--- src/rtl/control_sequencer_if.sv ---
// Strobe/handshake bundle between the hardwired control sequencer and the single-bus datapath.
// master = sequencer side, slave = datapath side.
interface control_sequencer_if;
  logic        run;
  logic [31:0] ir;
  logic        mem_ready;

  logic        PCout;
  logic        IncPC;
  logic        MARin;
  logic        Zin;
  logic        PCin;
  logic        Zlowout;
  logic        ZHighout;
  logic        Read;
  logic        MDRin;
  logic        MDRout;
  logic        IRin;
  logic        Yin;
  logic        Rout;
  logic        Rin;
  logic [3:0]  rsel;
  logic        HIin;
  logic        LOin;
  logic [3:0]  alu_op;
  logic        halted;
  logic        illegal;

  modport master (
    input  run, ir, mem_ready,
    output PCout, IncPC, MARin, Zin, PCin, Zlowout, ZHighout, Read, MDRin, MDRout, IRin, Yin,
           Rout, Rin, rsel, HIin, LOin, alu_op, halted, illegal
  );

  modport slave (
    output run, ir, mem_ready,
    input  PCout, IncPC, MARin, Zin, PCin, Zlowout, ZHighout, Read, MDRin, MDRout, IRin, Yin,
           Rout, Rin, rsel, HIin, LOin, alu_op, halted, illegal
  );
endinterface

--- src/rtl/control_sequencer.sv ---
// Hardwired fetch/execute sequencer for the single-bus CPU (T0-T6, HALT, illegal trap).
// Define MULDIV_EN to decode MUL/DIV with the two-cycle LO/HI writeback (T5/T6).
module control_sequencer (
  input logic                 clock,
  input logic                 clear,
  control_sequencer_if.master bus
);

`ifdef MULDIV_EN
  localparam bit MulDivEn = 1'b1;
`else
  localparam bit MulDivEn = 1'b0;
`endif

  localparam logic [4:0] OpMul  = 5'b01000;
  localparam logic [4:0] OpDiv  = 5'b01001;
  localparam logic [4:0] OpNeg  = 5'b01010;
  localparam logic [4:0] OpNot  = 5'b01011;
  localparam logic [4:0] OpHalt = 5'b11111;

  typedef enum logic [3:0] {
    StIdle, StT0, StT1, StT2, StT3, StT4, StT5, StT6, StHalt
  } state_e;

  typedef struct packed {
    logic pc_out;
    logic inc_pc;
    logic mar_in;
    logic z_in;
    logic pc_in;
    logic z_low_out;
    logic z_high_out;
    logic read;
    logic mdr_in;
    logic mdr_out;
    logic ir_in;
    logic y_in;
    logic r_out;
    logic r_in;
    logic hi_in;
    logic lo_in;
    logic halted;
    logic illegal;
  } strobe_t;

  function automatic logic is_muldiv(input logic [4:0] op);
    return MulDivEn && ((op == OpMul) || (op == OpDiv));
  endfunction

  function automatic logic is_legal(input logic [4:0] op);
    return (op < OpMul) || (op == OpNeg) || (op == OpNot) || is_muldiv(op);
  endfunction

  state_e     state_q, state_d;
  logic [4:0] opcode_q, opcode_d;
  logic [3:0] ra_q, ra_d;
  logic [3:0] rb_q, rb_d;
  logic [3:0] rc_q, rc_d;
  strobe_t    strb_q, strb_d;
  logic [3:0] rsel_q, rsel_d;
  logic [3:0] alu_op_q, alu_op_d;

  logic unused_ir;
  assign unused_ir = ^bus.ir[14:0];

  always_comb begin
    state_d  = state_q;
    opcode_d = opcode_q;
    ra_d     = ra_q;
    rb_d     = rb_q;
    rc_d     = rc_q;
    case (state_q)
      StIdle: if (bus.run) state_d = StT0;
      StT0:   state_d = StT1;
      StT1:   if (bus.mem_ready) state_d = StT2;
      StT2: begin
        opcode_d = bus.ir[31:27];
        ra_d     = bus.ir[26:23];
        rb_d     = bus.ir[22:19];
        rc_d     = bus.ir[18:15];
        state_d  = (bus.ir[31:27] == OpHalt) ? StHalt : StT3;
      end
      StT3: begin
        if (is_legal(opcode_q)) state_d = StT4;
        else                    state_d = bus.run ? StT0 : StIdle;
      end
      StT4: state_d = StT5;
      StT5: begin
        if (is_muldiv(opcode_q)) state_d = StT6;
        else                     state_d = bus.run ? StT0 : StIdle;
      end
      StT6:    state_d = bus.run ? StT0 : StIdle;
      StHalt:  state_d = StHalt;
      default: state_d = StIdle;
    endcase
  end

  // Strobes are decoded from the state being entered and then registered, so each output
  // is a pure function of the registered state with no path from run/mem_ready.
  always_comb begin
    strb_d   = '0;
    rsel_d   = '0;
    alu_op_d = '0;
    case (state_d)
      StT0: begin
        strb_d.pc_out = 1'b1;
        strb_d.inc_pc = 1'b1;
        strb_d.mar_in = 1'b1;
        strb_d.z_in   = 1'b1;
        alu_op_d      = 4'hF;
      end
      StT1: begin
        strb_d.z_low_out = 1'b1;
        strb_d.pc_in     = 1'b1;
        strb_d.read      = 1'b1;
        strb_d.mdr_in    = 1'b1;
      end
      StT2: begin
        strb_d.mdr_out = 1'b1;
        strb_d.ir_in   = 1'b1;
      end
      StT3: begin
        if (is_legal(opcode_d)) begin
          strb_d.r_out = 1'b1;
          strb_d.y_in  = 1'b1;
          rsel_d       = rb_d;
        end else begin
          strb_d.illegal = 1'b1;
        end
      end
      StT4: begin
        strb_d.r_out = 1'b1;
        strb_d.z_in  = 1'b1;
        alu_op_d     = opcode_d[3:0];
        rsel_d       = ((opcode_d == OpNeg) || (opcode_d == OpNot)) ? rb_d : rc_d;
      end
      StT5: begin
        strb_d.z_low_out = 1'b1;
        if (is_muldiv(opcode_d)) begin
          strb_d.lo_in = 1'b1;
        end else begin
          strb_d.r_in = 1'b1;
          rsel_d      = ra_d;
        end
      end
      StT6: begin
        strb_d.z_high_out = 1'b1;
        strb_d.hi_in      = MulDivEn;
      end
      StHalt:  strb_d.halted = 1'b1;
      default: ;
    endcase
  end

  always_ff @(posedge clock or negedge clear) begin
    if (!clear) begin
      state_q  <= StIdle;
      opcode_q <= '0;
      ra_q     <= '0;
      rb_q     <= '0;
      rc_q     <= '0;
      strb_q   <= '0;
      rsel_q   <= '0;
      alu_op_q <= '0;
    end else begin
      state_q  <= state_d;
      opcode_q <= opcode_d;
      ra_q     <= ra_d;
      rb_q     <= rb_d;
      rc_q     <= rc_d;
      strb_q   <= strb_d;
      rsel_q   <= rsel_d;
      alu_op_q <= alu_op_d;
    end
  end

  assign bus.PCout    = strb_q.pc_out;
  assign bus.IncPC    = strb_q.inc_pc;
  assign bus.MARin    = strb_q.mar_in;
  assign bus.Zin      = strb_q.z_in;
  assign bus.PCin     = strb_q.pc_in;
  assign bus.Zlowout  = strb_q.z_low_out;
  assign bus.ZHighout = strb_q.z_high_out;
  assign bus.Read     = strb_q.read;
  assign bus.MDRin    = strb_q.mdr_in;
  assign bus.MDRout   = strb_q.mdr_out;
  assign bus.IRin     = strb_q.ir_in;
  assign bus.Yin      = strb_q.y_in;
  assign bus.Rout     = strb_q.r_out;
  assign bus.Rin      = strb_q.r_in;
  assign bus.rsel     = rsel_q;
  assign bus.alu_op   = alu_op_q;
  assign bus.halted   = strb_q.halted;
  assign bus.illegal  = strb_q.illegal;

`ifdef MULDIV_EN
  assign bus.HIin = strb_q.hi_in;
  assign bus.LOin = strb_q.lo_in;
`else
  assign bus.HIin = 1'b0;
  assign bus.LOin = 1'b0;
  logic unused_hilo;
  assign unused_hilo = strb_q.hi_in ^ strb_q.lo_in;
`endif

endmodule

--- src/flat_wrapper.sv ---
// flat-port wrapper written by rule: the top's interface ports become plain ports
module control_sequencer_flat 
  (clock, clear, bus_run, bus_ir, bus_mem_ready, bus_PCout, bus_IncPC, bus_MARin, bus_Zin, bus_PCin, bus_Zlowout, bus_ZHighout, bus_Read, bus_MDRin, bus_MDRout, bus_IRin, bus_Yin, bus_Rout, bus_Rin, bus_rsel, bus_HIin, bus_LOin, bus_alu_op, bus_halted, bus_illegal);
  control_sequencer_if bus_i ();
  input logic clock;
  input logic clear;
  input wire logic [$bits(bus_i.run)-1:0] bus_run;
  input wire logic [$bits(bus_i.ir)-1:0] bus_ir;
  input wire logic [$bits(bus_i.mem_ready)-1:0] bus_mem_ready;
  output wire logic [$bits(bus_i.PCout)-1:0] bus_PCout;
  output wire logic [$bits(bus_i.IncPC)-1:0] bus_IncPC;
  output wire logic [$bits(bus_i.MARin)-1:0] bus_MARin;
  output wire logic [$bits(bus_i.Zin)-1:0] bus_Zin;
  output wire logic [$bits(bus_i.PCin)-1:0] bus_PCin;
  output wire logic [$bits(bus_i.Zlowout)-1:0] bus_Zlowout;
  output wire logic [$bits(bus_i.ZHighout)-1:0] bus_ZHighout;
  output wire logic [$bits(bus_i.Read)-1:0] bus_Read;
  output wire logic [$bits(bus_i.MDRin)-1:0] bus_MDRin;
  output wire logic [$bits(bus_i.MDRout)-1:0] bus_MDRout;
  output wire logic [$bits(bus_i.IRin)-1:0] bus_IRin;
  output wire logic [$bits(bus_i.Yin)-1:0] bus_Yin;
  output wire logic [$bits(bus_i.Rout)-1:0] bus_Rout;
  output wire logic [$bits(bus_i.Rin)-1:0] bus_Rin;
  output wire logic [$bits(bus_i.rsel)-1:0] bus_rsel;
  output wire logic [$bits(bus_i.HIin)-1:0] bus_HIin;
  output wire logic [$bits(bus_i.LOin)-1:0] bus_LOin;
  output wire logic [$bits(bus_i.alu_op)-1:0] bus_alu_op;
  output wire logic [$bits(bus_i.halted)-1:0] bus_halted;
  output wire logic [$bits(bus_i.illegal)-1:0] bus_illegal;
  assign bus_i.run = bus_run;
  assign bus_i.ir = bus_ir;
  assign bus_i.mem_ready = bus_mem_ready;
  assign bus_PCout = bus_i.PCout;
  assign bus_IncPC = bus_i.IncPC;
  assign bus_MARin = bus_i.MARin;
  assign bus_Zin = bus_i.Zin;
  assign bus_PCin = bus_i.PCin;
  assign bus_Zlowout = bus_i.Zlowout;
  assign bus_ZHighout = bus_i.ZHighout;
  assign bus_Read = bus_i.Read;
  assign bus_MDRin = bus_i.MDRin;
  assign bus_MDRout = bus_i.MDRout;
  assign bus_IRin = bus_i.IRin;
  assign bus_Yin = bus_i.Yin;
  assign bus_Rout = bus_i.Rout;
  assign bus_Rin = bus_i.Rin;
  assign bus_rsel = bus_i.rsel;
  assign bus_HIin = bus_i.HIin;
  assign bus_LOin = bus_i.LOin;
  assign bus_alu_op = bus_i.alu_op;
  assign bus_halted = bus_i.halted;
  assign bus_illegal = bus_i.illegal;
  control_sequencer u_core (.clock(clock), .clear(clear), .bus(bus_i));
endmodule
--- config.mk ---
export PLATFORM = asap7
export DESIGN_NAME = control_sequencer_flat
export DESIGN_NICKNAME = d
export VERILOG_FILES = /design/src/rtl/control_sequencer_if.sv /design/src/rtl/control_sequencer.sv /design/src/flat_wrapper.sv
export SDC_FILE = /design/constraint.sdc
export NUM_CORES = 1
export LEC_CHECK = 0
export BUFFER_PORTS_ARGS = -buffer_cell BUFx2_ASAP7_75t_R
export CAP_MARGIN = 10
export CORE_MARGIN = 2
export CORE_UTILIZATION = 35
export CORNER = WC
export CTS_CLUSTER_DIAMETER = 10
export DETAILED_ROUTE_END_ITERATION = 6
export HOLD_SLACK_MARGIN = 6.0
export SLEW_MARGIN = 25
export SYNTH_ARGS = -nofsm -noshare
export SYNTH_HDL_FRONTEND = slang
export SYNTH_SLANG_ARGS = --single-unit
--- constraint.sdc ---
# times in ps, capacitances in fF
create_clock -name clock -period 1000 [get_ports clock]
set_input_delay 200 -clock clock [delete_from_list [all_inputs] [get_ports clock]]
set_output_delay 200 -clock clock [all_outputs]
set_load 2 [all_outputs]
==> results of run 1 <==
-- cell families (layout without fill, tap and decap cells) --
group	Yosys count	in the layout	share of synthesized area, %
and+or+nand+nor	46	46	17.5
buffers and inverters	42	80	9.57
DFF	38	38	58.0
AOI/OAI and AO/OA	33	33	14.6
other	2	41	0.352
-- per-layer routing --
| layer | vias to the layer above | GRT usage, % | part of all wire, % |
|---|---|---|---|
| M4 | 19 | 2.67 | 13 |
| M7 | - | 0 | 0 |
| M2 | 848 | 8.55 | 41 |
| M1 | 617 | - | - |
| M5 | 0 | 1.47 | 4.9 |
| M6 | 0 | 0 | 0 |
| M3 | 79 | 6.56 | 41 |
-- worst register-to-register path: cells and delay by family, from the launching register on --
family          cells  stage delay (ps)
simple gates        2              124
compound gates      3              102
buf+inv             2              114
flops               1              125
-- report_power, final --
| group | total (mW) | switching (mW) | internal, mW | leakage (nW) |
|---|---|---|---|---|
| Clock | 0.0213 | 0.0107 | 0.0106 | 13.2 |
| Combinational | 0.0667 | 0.0328 | 0.0337 | 181 |
| Sequential | 0.0598 | 0.00705 | 0.0526 | 87.6 |
| Total | 0.148 | 0.0506 | 0.0969 | 282 |
-- cells in the final DEF, fill, tap and decap left out --
| cell | n |
|---|---|
| AND4x1 | 2 |
| AO32x1 | 1 |
| OR4x1 | 2 |
| AO21x1 | 4 |
| NAND2x1 | 23 |
| TIELOx1 | 3 |
| BUFx4f | 2 |
| TIEHIx1 | 38 |
| NOR2x1 | 2 |
| AND2x2 | 6 |
| AOI211x1 | 1 |
| BUFx2 | 48 |
| NOR3x1 | 2 |
| AND3x1 | 5 |
| AO21x2 | 1 |
| INVx2 | 1 |
| AO222x2 | 3 |
| OA211x2 | 1 |
| INVx1 | 26 |
| OA21x2 | 22 |
| DFFASRHQNx1 | 38 |
| AND2x4 | 1 |
| OR2x2 | 1 |
| BUFx3 | 1 |
| AND5x1 | 2 |
| BUFx10 | 2 |
-- stage by stage --
step | power, mW | utilization [%]
after CTS | 0.149 | 46.2
after detailed placement | 0.128 | 45.1
after floorplan | 0.117 | -
after global routing | 0.154 | 46.2
final | 0.148 | 46.2
after global placement | 0.126 | 44.7
-- registers in the layout, summed over array words and instances (netlist names) --
signal and cells:
u_core.bus.illegal 1, u_core.bus.rsel 4, u_core.opcode_q 5, u_core.rc_q 4, u_core.bus.alu_op 4, u_core.bus.Rin 1
u_core.bus.Rout 1, u_core.rb_q 4, u_core.bus.IncPC 1, u_core.bus.Zlowout 1, u_core.state_q 4, u_core.bus.IRin 1
u_core.bus.Zin 1, u_core.bus.Yin 1, u_core.ra_q 4, u_core.bus.MDRin 1
-- how the worst max path moves through the flow --
stage / startpoint / end / slack (ps)
final: u_core.state_q[3]$_DFF_PN0_ / u_core.bus.rsel[3]$_DFF_PN0_ / 517
after global routing: u_core.state_q[3]$_DFF_PN0_ / u_core.bus.rsel[3]$_DFF_PN0_ / 497
after CTS: u_core.state_q[3]$_DFF_PN0_ / u_core.bus.rsel[3]$_DFF_PN0_ / 516
after detailed placement: u_core.state_q[3]$_DFF_PN0_ / u_core.bus.rsel[3]$_DFF_PN0_ / 520
after global placement: u_core.state_q[3]$_DFF_PN0_ / u_core.bus.rsel[3]$_DFF_PN0_ / 440
after floorplan: u_core.state_q[3]$_DFF_PN0_ / u_core.bus.rsel[3]$_DFF_PN0_ / 573
-- layout make-up --
type / instances / area, um^2
flip-flops and latches: 38 / 14.4
fillers: 366 / 36.5
repair buffers: 46 / 3.46
well taps: 60 / 1.75
clock buffers: 7 / 0.773
multi-input cells: 79 / 7.98
tie cells: 41 / 1.79
inverters: 27 / 1.20
==> impl_metrics.csv, run 1 <==
group,metric,value,unit
outcome,status,"finished clean",
synth,ys_seq_area_share,58.0,%
critical_path,crit_buf_inv,2,
die,core,67.8,um^2
place,dp_hpwl,373,um
critical_path,cp.required,1057,ps
critical_path,r2r-end,"u_core.bus.rsel[3]$_DFF_PN0_",
global_routing,groute.usage.overall,3.88,%
synth,synthFlopType,"DFFASRHQNx1",
synth,synth_cells,161,
sta,timing.hold.ws,96.2,ps
drt,wl_m3,192,um
die,io_pins,62,
critical_path,crit_path_max_incr_delay,125,ps
global_routing,grt_pass1_wl,754,um
critical_path,critPathTopFamily,"flip-flops",
synth,async_reset_ff_share,100,%
die,die_area,154,um^2
critical_path,endpoint_kind,"flip-flop",
clock_tree,insertion_delay,77,ps
critical_path,crit_chain,"INVx2 -> OR4x1 -> BUFx2 -> NAND2x1 -> OA21x2 -> AO32x1 -> AO21x1",
synth,syn_area,24.8,um^2
drt,drtPass1Iterations,3,
critical_path,r2r_start,"u_core.state_q[3]$_DFF_PN0_",
synth,synth-seq-cells,38,
hold_path,min_from,"u_core.rc_q[2]$_DFF_PN0_",
critical_path,worst-path-stages,7,
clock_tree,htreeDepth,2,
critical_path,worstPathMaxFanout,21,
hold_path,hold_end,"u_core.rc_q[2]$_DFF_PN0_",
die,initial_core_util,36.6,%
sta,finalCriticalPeriod,483,ps
critical_path,start_kind,"flip-flop",
place,placed_area,30.6,um^2
finish,stdcell_count,298,
die,placementRows,30,
synth,synth_cell_types,25,
sta,fin_tns_setup,0,ps
finish,antenna_cells,0,
power,power_density,4710,nW/um^2
synth,synth_area_leader_cell,"DFFASRHQNx1",
critical_path,crit_arrival,540,ps
sta,maxSlewViolCount,0,
drt,wl,470,um
critical_path,r2r_setup_slack,517,ps
clock_tree,clockRootBuffer,"BUFx2",
global_routing,grt_start_max_net_pins,39,
drt,wl_per_cell,1.58,um
finish,syn2layout_area_growth,26.2,%
clock_tree,clock_path_buffers,2,
job,max-cap-violations,0,
clock_tree,cts_resized,0,
finish,drive_above_1_share,37.4,%
finish,fin_area,31.3,um^2
sta,finalHoldViolCount,0,
sta,finClkSkew,7.33,ps
synth,yosysMostFrequentCell,"DFFASRHQNx1",
global_routing,grt_pass1_vias,1491,
clock_tree,cts_setup_buffers,0,
synth,ys_warn_count,1,
finish,fin_nets,274,
critical_path,reg2regPathDepth,7,
sta,setup_viol,0,
drt,vias,1563,
hold_path,holdCritPathClass,"flip-flop to flip-flop",
synth,synth_area_leaders,"DFFASRHQNx1 58%, OA21x2 9.0%, NAND2x1 8.1%",
power,irDropWorstVdd,0.870,mV
clock_tree,cts_hold_buffers,0,
drt,drt_iter0_drc,56,
sta,fin_ws,517,ps
place,gp_congestion,0.531,
sta,finalCritPeriodShare,48.3,%
drt,drcViolationCount,0,
sta,rsz0062_at_grt,"no",
die,fp.dieW,12.4,um
clock_tree,cts.sinks,38,
clock_tree,cts_tree,"done",
critical_path,cpMaxStageDelayCell,"DFFASRHQNx1",
drt,m2Wirelength,192,um
drt,postRouteAntennaNets,0,
sta,max_freq,2.07,GHz
global_routing,grt_overflow,0,
clock_tree,clkTransAtPathRegs,51,ps
critical_path,crit_type,"flip-flop to flip-flop",
place,dp_cells,291,
clock_tree,numCtsBuffers,5,
power,p_leak,282,nW
sta,relSlewSlack,46.7,%
die,die_h,12.4,um
place,portBuffers,43,
synth,synth_top_area_share,58.0,%
drt,dr_wl_m4,62,um
synth,postSynthAreaPerCell,0.154,um^2
hold_path,hold_path_depth,2,
drt,viasPerCell,5.24,
synth,synth_common_cells,"38 x DFFASRHQNx1, 26 x INVx1, 23 x NAND2x1",
sta,worstMarginPinSlew,171,ps
place,post-place-ws,520,ps
No activity file was read; power rests on OpenSTA's default activity.
==> inputs of run 2 (changes only) <==
Clock period 1000 ps to 480 ps, I/O delays scaled along.
==> run 2 against run 1 <==
Effect of this change:
- clock power is 65% higher
- die area did not move
- wire length is 1.3% higher
- sequential share of layout area is 0.26 points lower
- hold slack lost 64 ps
- global-route usage up 0.055 points
- total power grew 100%
- flip-flop and latch count unchanged
- sequential power rose by 110%
- utilization increased by 0.26 points
- register-to-register slack lost 480 ps
- count of clock-buffer cells in the layout is 1 lower
- largest cell class unchanged
- largest power group unchanged
- highest routed layer unchanged
==> impl_metrics.csv, run 2 (same netlist as run 1, synthesis figures left out) <==
group,metric,value,unit
finish,layout_common_cells,"50 x BUFx2, 38 x DFFASRHQNx1, 38 x TIEHIx1, 26 x INVx1, 23 x NAND2x1",
outcome,status,"finished clean",
clock_tree,clock_path_buffers,2,
sta,finalCritPeriodShare,92.9,%
sta,fin_ws,34.1,ps
sta,relSlewSlack,66.8,%
clock_tree,cts_setup_buffers,0,
finish,antenna_cells,0,
drt,drtPass1Iterations,2,
drt,wl_per_cell,1.59,um
finish,seqCellArea,14.4,um^2
clock_tree,numCtsBuffers,5,
sta,timing.hold.ws,32.1,ps
finish,fin_nets,277,
power,p_leak,284,nW
critical_path,endpoint_kind,"flip-flop",
place,dp_hpwl,384,um
sta,finClkSkew,7.72,ps
critical_path,crit_arrival,495,ps
critical_path,crit_type,"flip-flop to flip-flop",
finish,fillerInstances,343,
finish,regMostFlops,"u_core.opcode_q",
clock_tree,cts.sinks,38,
sta,maxSlewViolCount,0,
job,max-cap-violations,0,
power,irDropWorstVdd,1.89,mV
clock_tree,clockRootBuffer,"BUFx2",
place,placed_area,30.9,um^2
finish,multi_input_area,7.98,um^2
sta,finalHoldViolCount,0,
drt,drt_iter0_drc,70,
drt,postRouteAntennaNets,0,
die,die_h,12.4,um
sta,fin_tns_setup,0,ps
finish,syn2layout_area_growth,26.9,%
global_routing,grt_pass1_vias,1532,
finish,layout_commonest_cell,"BUFx2",
clock_tree,cts_tree,"done",
critical_path,worstPathMaxFanout,6,
die,fp.dieW,12.4,um
drt,vias,1588,
power,power_density,9440,nW/um^2
clock_tree,insertion_delay,76,ps
clock_tree,cts_resized,0,
die,io_pins,62,
sta,rsz0062_at_grt,"no",
die,core,67.8,um^2
drt,drcViolationCount,0,
place,gp_congestion,0.532,
drt,viasPerCell,5.29,
global_routing,grt_pass1_wl,765,um
sta,setup_viol,0,
global_routing,groute.usage.overall,3.93,%
finish,drive_above_1_share,37.9,%
finish,largest_reg_flops,5,
clock_tree,htreeDepth,2,
die,die_area,154,um^2
hold_path,holdCritPathClass,"primary input to asynchronous set/reset pin",
sta,worstMarginPinSlew,106,ps
sta,finalCriticalPeriod,446,ps
critical_path,cp.required,529,ps
finish,fin_area,31.5,um^2
die,initial_core_util,36.6,%
clock_tree,clkTransAtPathRegs,49,ps
place,portBuffers,43,
global_routing,grt_start_max_net_pins,24,
power,p_total,0.297,mW
critical_path,start_kind,"flip-flop",
global_routing,grt_overflow,0,
die,placementRows,30,
sta,max_freq,2.24,GHz
drt,wl,476,um
place,post-place-ws,43.5,ps
[run 2: changes by cell type in the layout (fill, tap and decap cells not counted)]
| cell | previous run | this run |
|---|---|---|
| BUFx8 | 0 | 1 |
| BUFx4f | 2 | 0 |
| BUFx2 | 48 | 50 |
| BUFx3 | 1 | 2 |
[run 2: critical path: stages, from the launching register on]
cell         delay, ps
DFFASRHQNx1        119
INVx1               27
AND2x2              37
AND5x1              86
NOR3x1              53
NOR2x1              50
OA21x2              45
[run 2: final cells by class]
cell class	count	area share [%]
tap	60	5.55
tie	41	5.69
sequential	38	45.7
multi-input combinational	79	25.3
timing repair buffer	49	12.3
inverter	27	3.79
clock buffer	6	1.71
[run 2: per-layer routing]
metal	routed length [um]	vias to the layer above	GRT usage (%)
M4	63	22	2.62
M2	197	866	8.91
M1	-	622	-
M6	0	0	0
M3	192	78	6.42
M5	23	0	1.64
M7	0	-	0
[run 2: what timing repair did]
action	4_1_cts	5_1_grt
hold buffers	0	1
setup endpoints to repair	0	0
endpoints found under the hold margin	0	7
[run 2: report_power, final]
part	internal [mW]	switching, mW	leakage [nW]
registers	0.110	0.0145	87.6
clock network	0.0138	0.0213	8.02
logic	0.0700	0.0679	189
[run 2: final timing paths]
path | start | endpoint | slack (ps) | depth (start not counted)
max | u_core.state_q[2]$_DFF_PN0_ | u_core.bus.alu_op[3]$_DFF_PN0_ | 34 | 6
min | clear | u_core.bus.alu_op[0]$_DFF_PN0_ | 32 | 2
max reg2reg | u_core.state_q[2]$_DFF_PN0_ | u_core.bus.alu_op[3]$_DFF_PN0_ | 34 | 6
min reg2reg | u_core.rb_q[3]$_DFF_PN0_ | u_core.rb_q[3]$_DFF_PN0_ | 96 | 2
max in group asynchronous | clear | u_core.ra_q[3]$_DFF_PN0_ | 358 | 3
min in group clock | bus_ir[31] | u_core.bus.Yin$_DFF_PN0_ | 38 | 2
[run 2: metrics by stage]
stage | utilization, % | instances
after floorplan | - | 200
after global placement | 45.0 | 291
after detailed placement | 45.6 | 293
after CTS | 46.4 | 299
after global routing | 46.5 | 300
final | 46.5 | 300
==> inputs of run 3 (changes only) <==
Settings changed: CELL_PAD_IN_SITES_DETAIL_PLACEMENT from default to 1, CELL_PAD_IN_SITES_GLOBAL_PLACEMENT from default to 1, PLACE_DENSITY_LB_ADDON from default to 0.1, SLEW_MARGIN 25 to default.
==> run 3 against run 2 <==
Effect of this change:
- setup slack improved by 3.9 ps
- via count grew 2.2%
- critical endpoint is now u_core.bus.rsel[1]$_DFF_PN0_
- utilization about the same
- first-iteration DRC count up 17%
- combinational power up 3%
- final cell count is 0.67% higher
- hold slack better by 2.5 ps
- flip-flop and latch count stayed put
- critical path depth down 1
- total power grew 4.3%
- fmax up 0.87%
==> impl_metrics.csv, run 3 (same netlist as run 1, synthesis figures left out) <==
group,metric,value,unit
finish,layout_common_cells,"54 x BUFx2, 38 x DFFASRHQNx1, 38 x TIEHIx1, 26 x INVx1, 23 x NAND2x1",
place,portBuffers,43,
global_routing,groute.usage.overall,4.10,%
clock_tree,insertion_delay,77,ps
sta,fin_tns_setup,0,ps
drt,vias,1623,
sta,finClkSkew,6.49,ps
global_routing,grt_overflow,0,
sta,maxSlewViolCount,0,
power,p_int,0.203,mW
job,max-cap-violations,0,
clock_tree,htreeDepth,2,
power,power_density,9830,nW/um^2
power,power_frac_seq,39.7,%
critical_path,cp.required,532,ps
clock_tree,cts_resized,0,
sta,setup_viol,0,
die,fp.dieW,12.4,um
drt,drt_iter0_drc,82,
place,post-place-ws,38.7,ps
power,p_leak,284,nW
drt,wl_per_cell,1.66,um
die,placementRows,30,
sta,fin_ws,38.0,ps
finish,layout_commonest_cell,"BUFx2",
sta,worstMarginPinSlew,251,ps
die,io_pins,62,
drt,wl,501,um
critical_path,r2r_setup_slack,38,ps
drt,viasPerCell,5.37,
clock_tree,cts.sinks,38,
clock_tree,cts_setup_buffers,0,
critical_path,reg2regPathDepth,5,
sta,relSlewSlack,21.5,%
die,die_area,154,um^2
drt,drcViolationCount,0,
drt,drtPass1Iterations,2,
critical_path,crit_arrival,494,ps
power,p_sw,0.107,mW
critical_path,endpoint_kind,"flip-flop",
die,die_h,12.4,um
critical_path,cpMaxStageDelayCell,"DFFASRHQNx1",
finish,syn2layout_area_growth,27.0,%
finish,fin_nets,277,
power,p_sw_share,34.4,%
critical_path,crit_chain,"OR4x1 -> BUFx5 -> AOI211x1 -> AO21x2 -> AO222x2",
finish,drive_above_1_share,38.4,%
sta,finalHoldViolCount,0,
critical_path,r2r_start,"u_core.state_q[1]$_DFF_PN0_",
critical_path,start_kind,"flip-flop",
die,core,67.8,um^2
clock_tree,cts_tree,"done",
sta,finalCritPeriodShare,92.1,%
sta,rsz0062_at_grt,"no",
drt,postRouteAntennaNets,0,
sta,max_freq,2.26,GHz
global_routing,grt_pass1_vias,1583,
outcome,status,"finished clean",
finish,regMostFlops,"u_core.opcode_q",
die,initial_core_util,36.6,%
critical_path,worstPathMaxFanout,22,
sta,finalCriticalPeriod,442,ps
global_routing,grt_pass1_wl,804,um
critical_path,crit_path_max_incr_delay,128,ps
finish,antenna_cells,0,
critical_path,r2r-end,"u_core.bus.rsel[1]$_DFF_PN0_",
clock_tree,clkTransAtPathRegs,53,ps
power,clkPwrFrac,14.6,%
power,combPwrFrac,45.7,%
critical_path,crit_type,"flip-flop to flip-flop",
place,gp_congestion,0.527,
hold_path,holdCritPathClass,"primary input to flip-flop",
place,dp_hpwl,398,um
global_routing,grt_start_max_net_pins,39,
critical_path,startpoint,"u_core.state_q[1]$_DFF_PN0_",
clock_tree,cts_hold_buffers,0,
critical_path,critPathCapture,"u_core.bus.rsel[1]$_DFF_PN0_",
clock_tree,clock_path_buffers,2,
clock_tree,numCtsBuffers,5,
finish,largest_reg_flops,5,
sta,timing.hold.ws,34.6,ps
clock_tree,clockRootBuffer,"BUFx2",
power,p_total,0.310,mW
power,irDropWorstVdd,1.60,mV
run 3: per-layer routing:
layer	wire length (um)	global-route usage (%)	vias to the layer above
M7	0	0	-
M6	0	0	0
M5	34	1.90	0
M4	41	2.22	26
M3	224	7.52	64
M2	200	8.63	909
M1	-	-	624
run 3: through the flow:
stage | std cells | util, % | instance area [um^2]
2_1_floorplan | 200 | - | 26.6
3_5_place_dp | 294 | 45.3 | 30.7
6_report | 302 | 46.5 | 31.6
5_1_grt | 302 | 46.5 | 31.6
3_3_place_gp | 294 | 45.3 | 30.7
4_1_cts | 302 | 46.5 | 31.6
run 3: layout make-up:
class	instances	area (um^2)
Timing Repair Buffer	49	3.62
Tie cell	41	1.79
Fill cell	472	36.2
Clock buffer	8	0.816
Inverter	27	1.20
Sequential cell	38	14.4
Tap cell	60	1.75
Multi-Input combinational cell	79	7.98
run 3: worst min-delay path by stage:
stage | from | endpoint | slack [ps] | cells past startpoint
4_1_cts | bus_ir[31] | u_core.bus.Yin$_DFF_PN0_ | 31 | 2
3_3_place_gp | u_core.rc_q[0]$_DFF_PN0_ | u_core.rc_q[0]$_DFF_PN0_ | 97 | 2
3_5_place_dp | u_core.rc_q[3]$_DFF_PN0_ | u_core.rc_q[3]$_DFF_PN0_ | 98 | 2
5_1_grt | bus_ir[31] | u_core.bus.Yin$_DFF_PN0_ | 26 | 2
2_1_floorplan | clear | u_core.bus.IRin$_DFF_PN0_ | 68 | 0
6_report | bus_ir[31] | u_core.bus.Yin$_DFF_PN0_ | 35 | 2
run 3: power groups by stage:
stage / Sequential [mW] / Combinational (mW) / Clock, mW
finish: 0.123 / 0.142 / 0.0452
global route: 0.125 / 0.151 / 0.0486
CTS: 0.124 / 0.144 / 0.0461
detailed placement: 0.126 / 0.144 / 0
global placement: 0.125 / 0.143 / 0
floorplan: 0.125 / 0.118 / 0
run 3: critical path: cells and delay by family (launching register included):
family                 cells  cell delay [ps]
AOI/OAI and AO/OA          3              129
buffers and inverters      1               70
DFF                        1              128
and+or+nand+nor            1               88
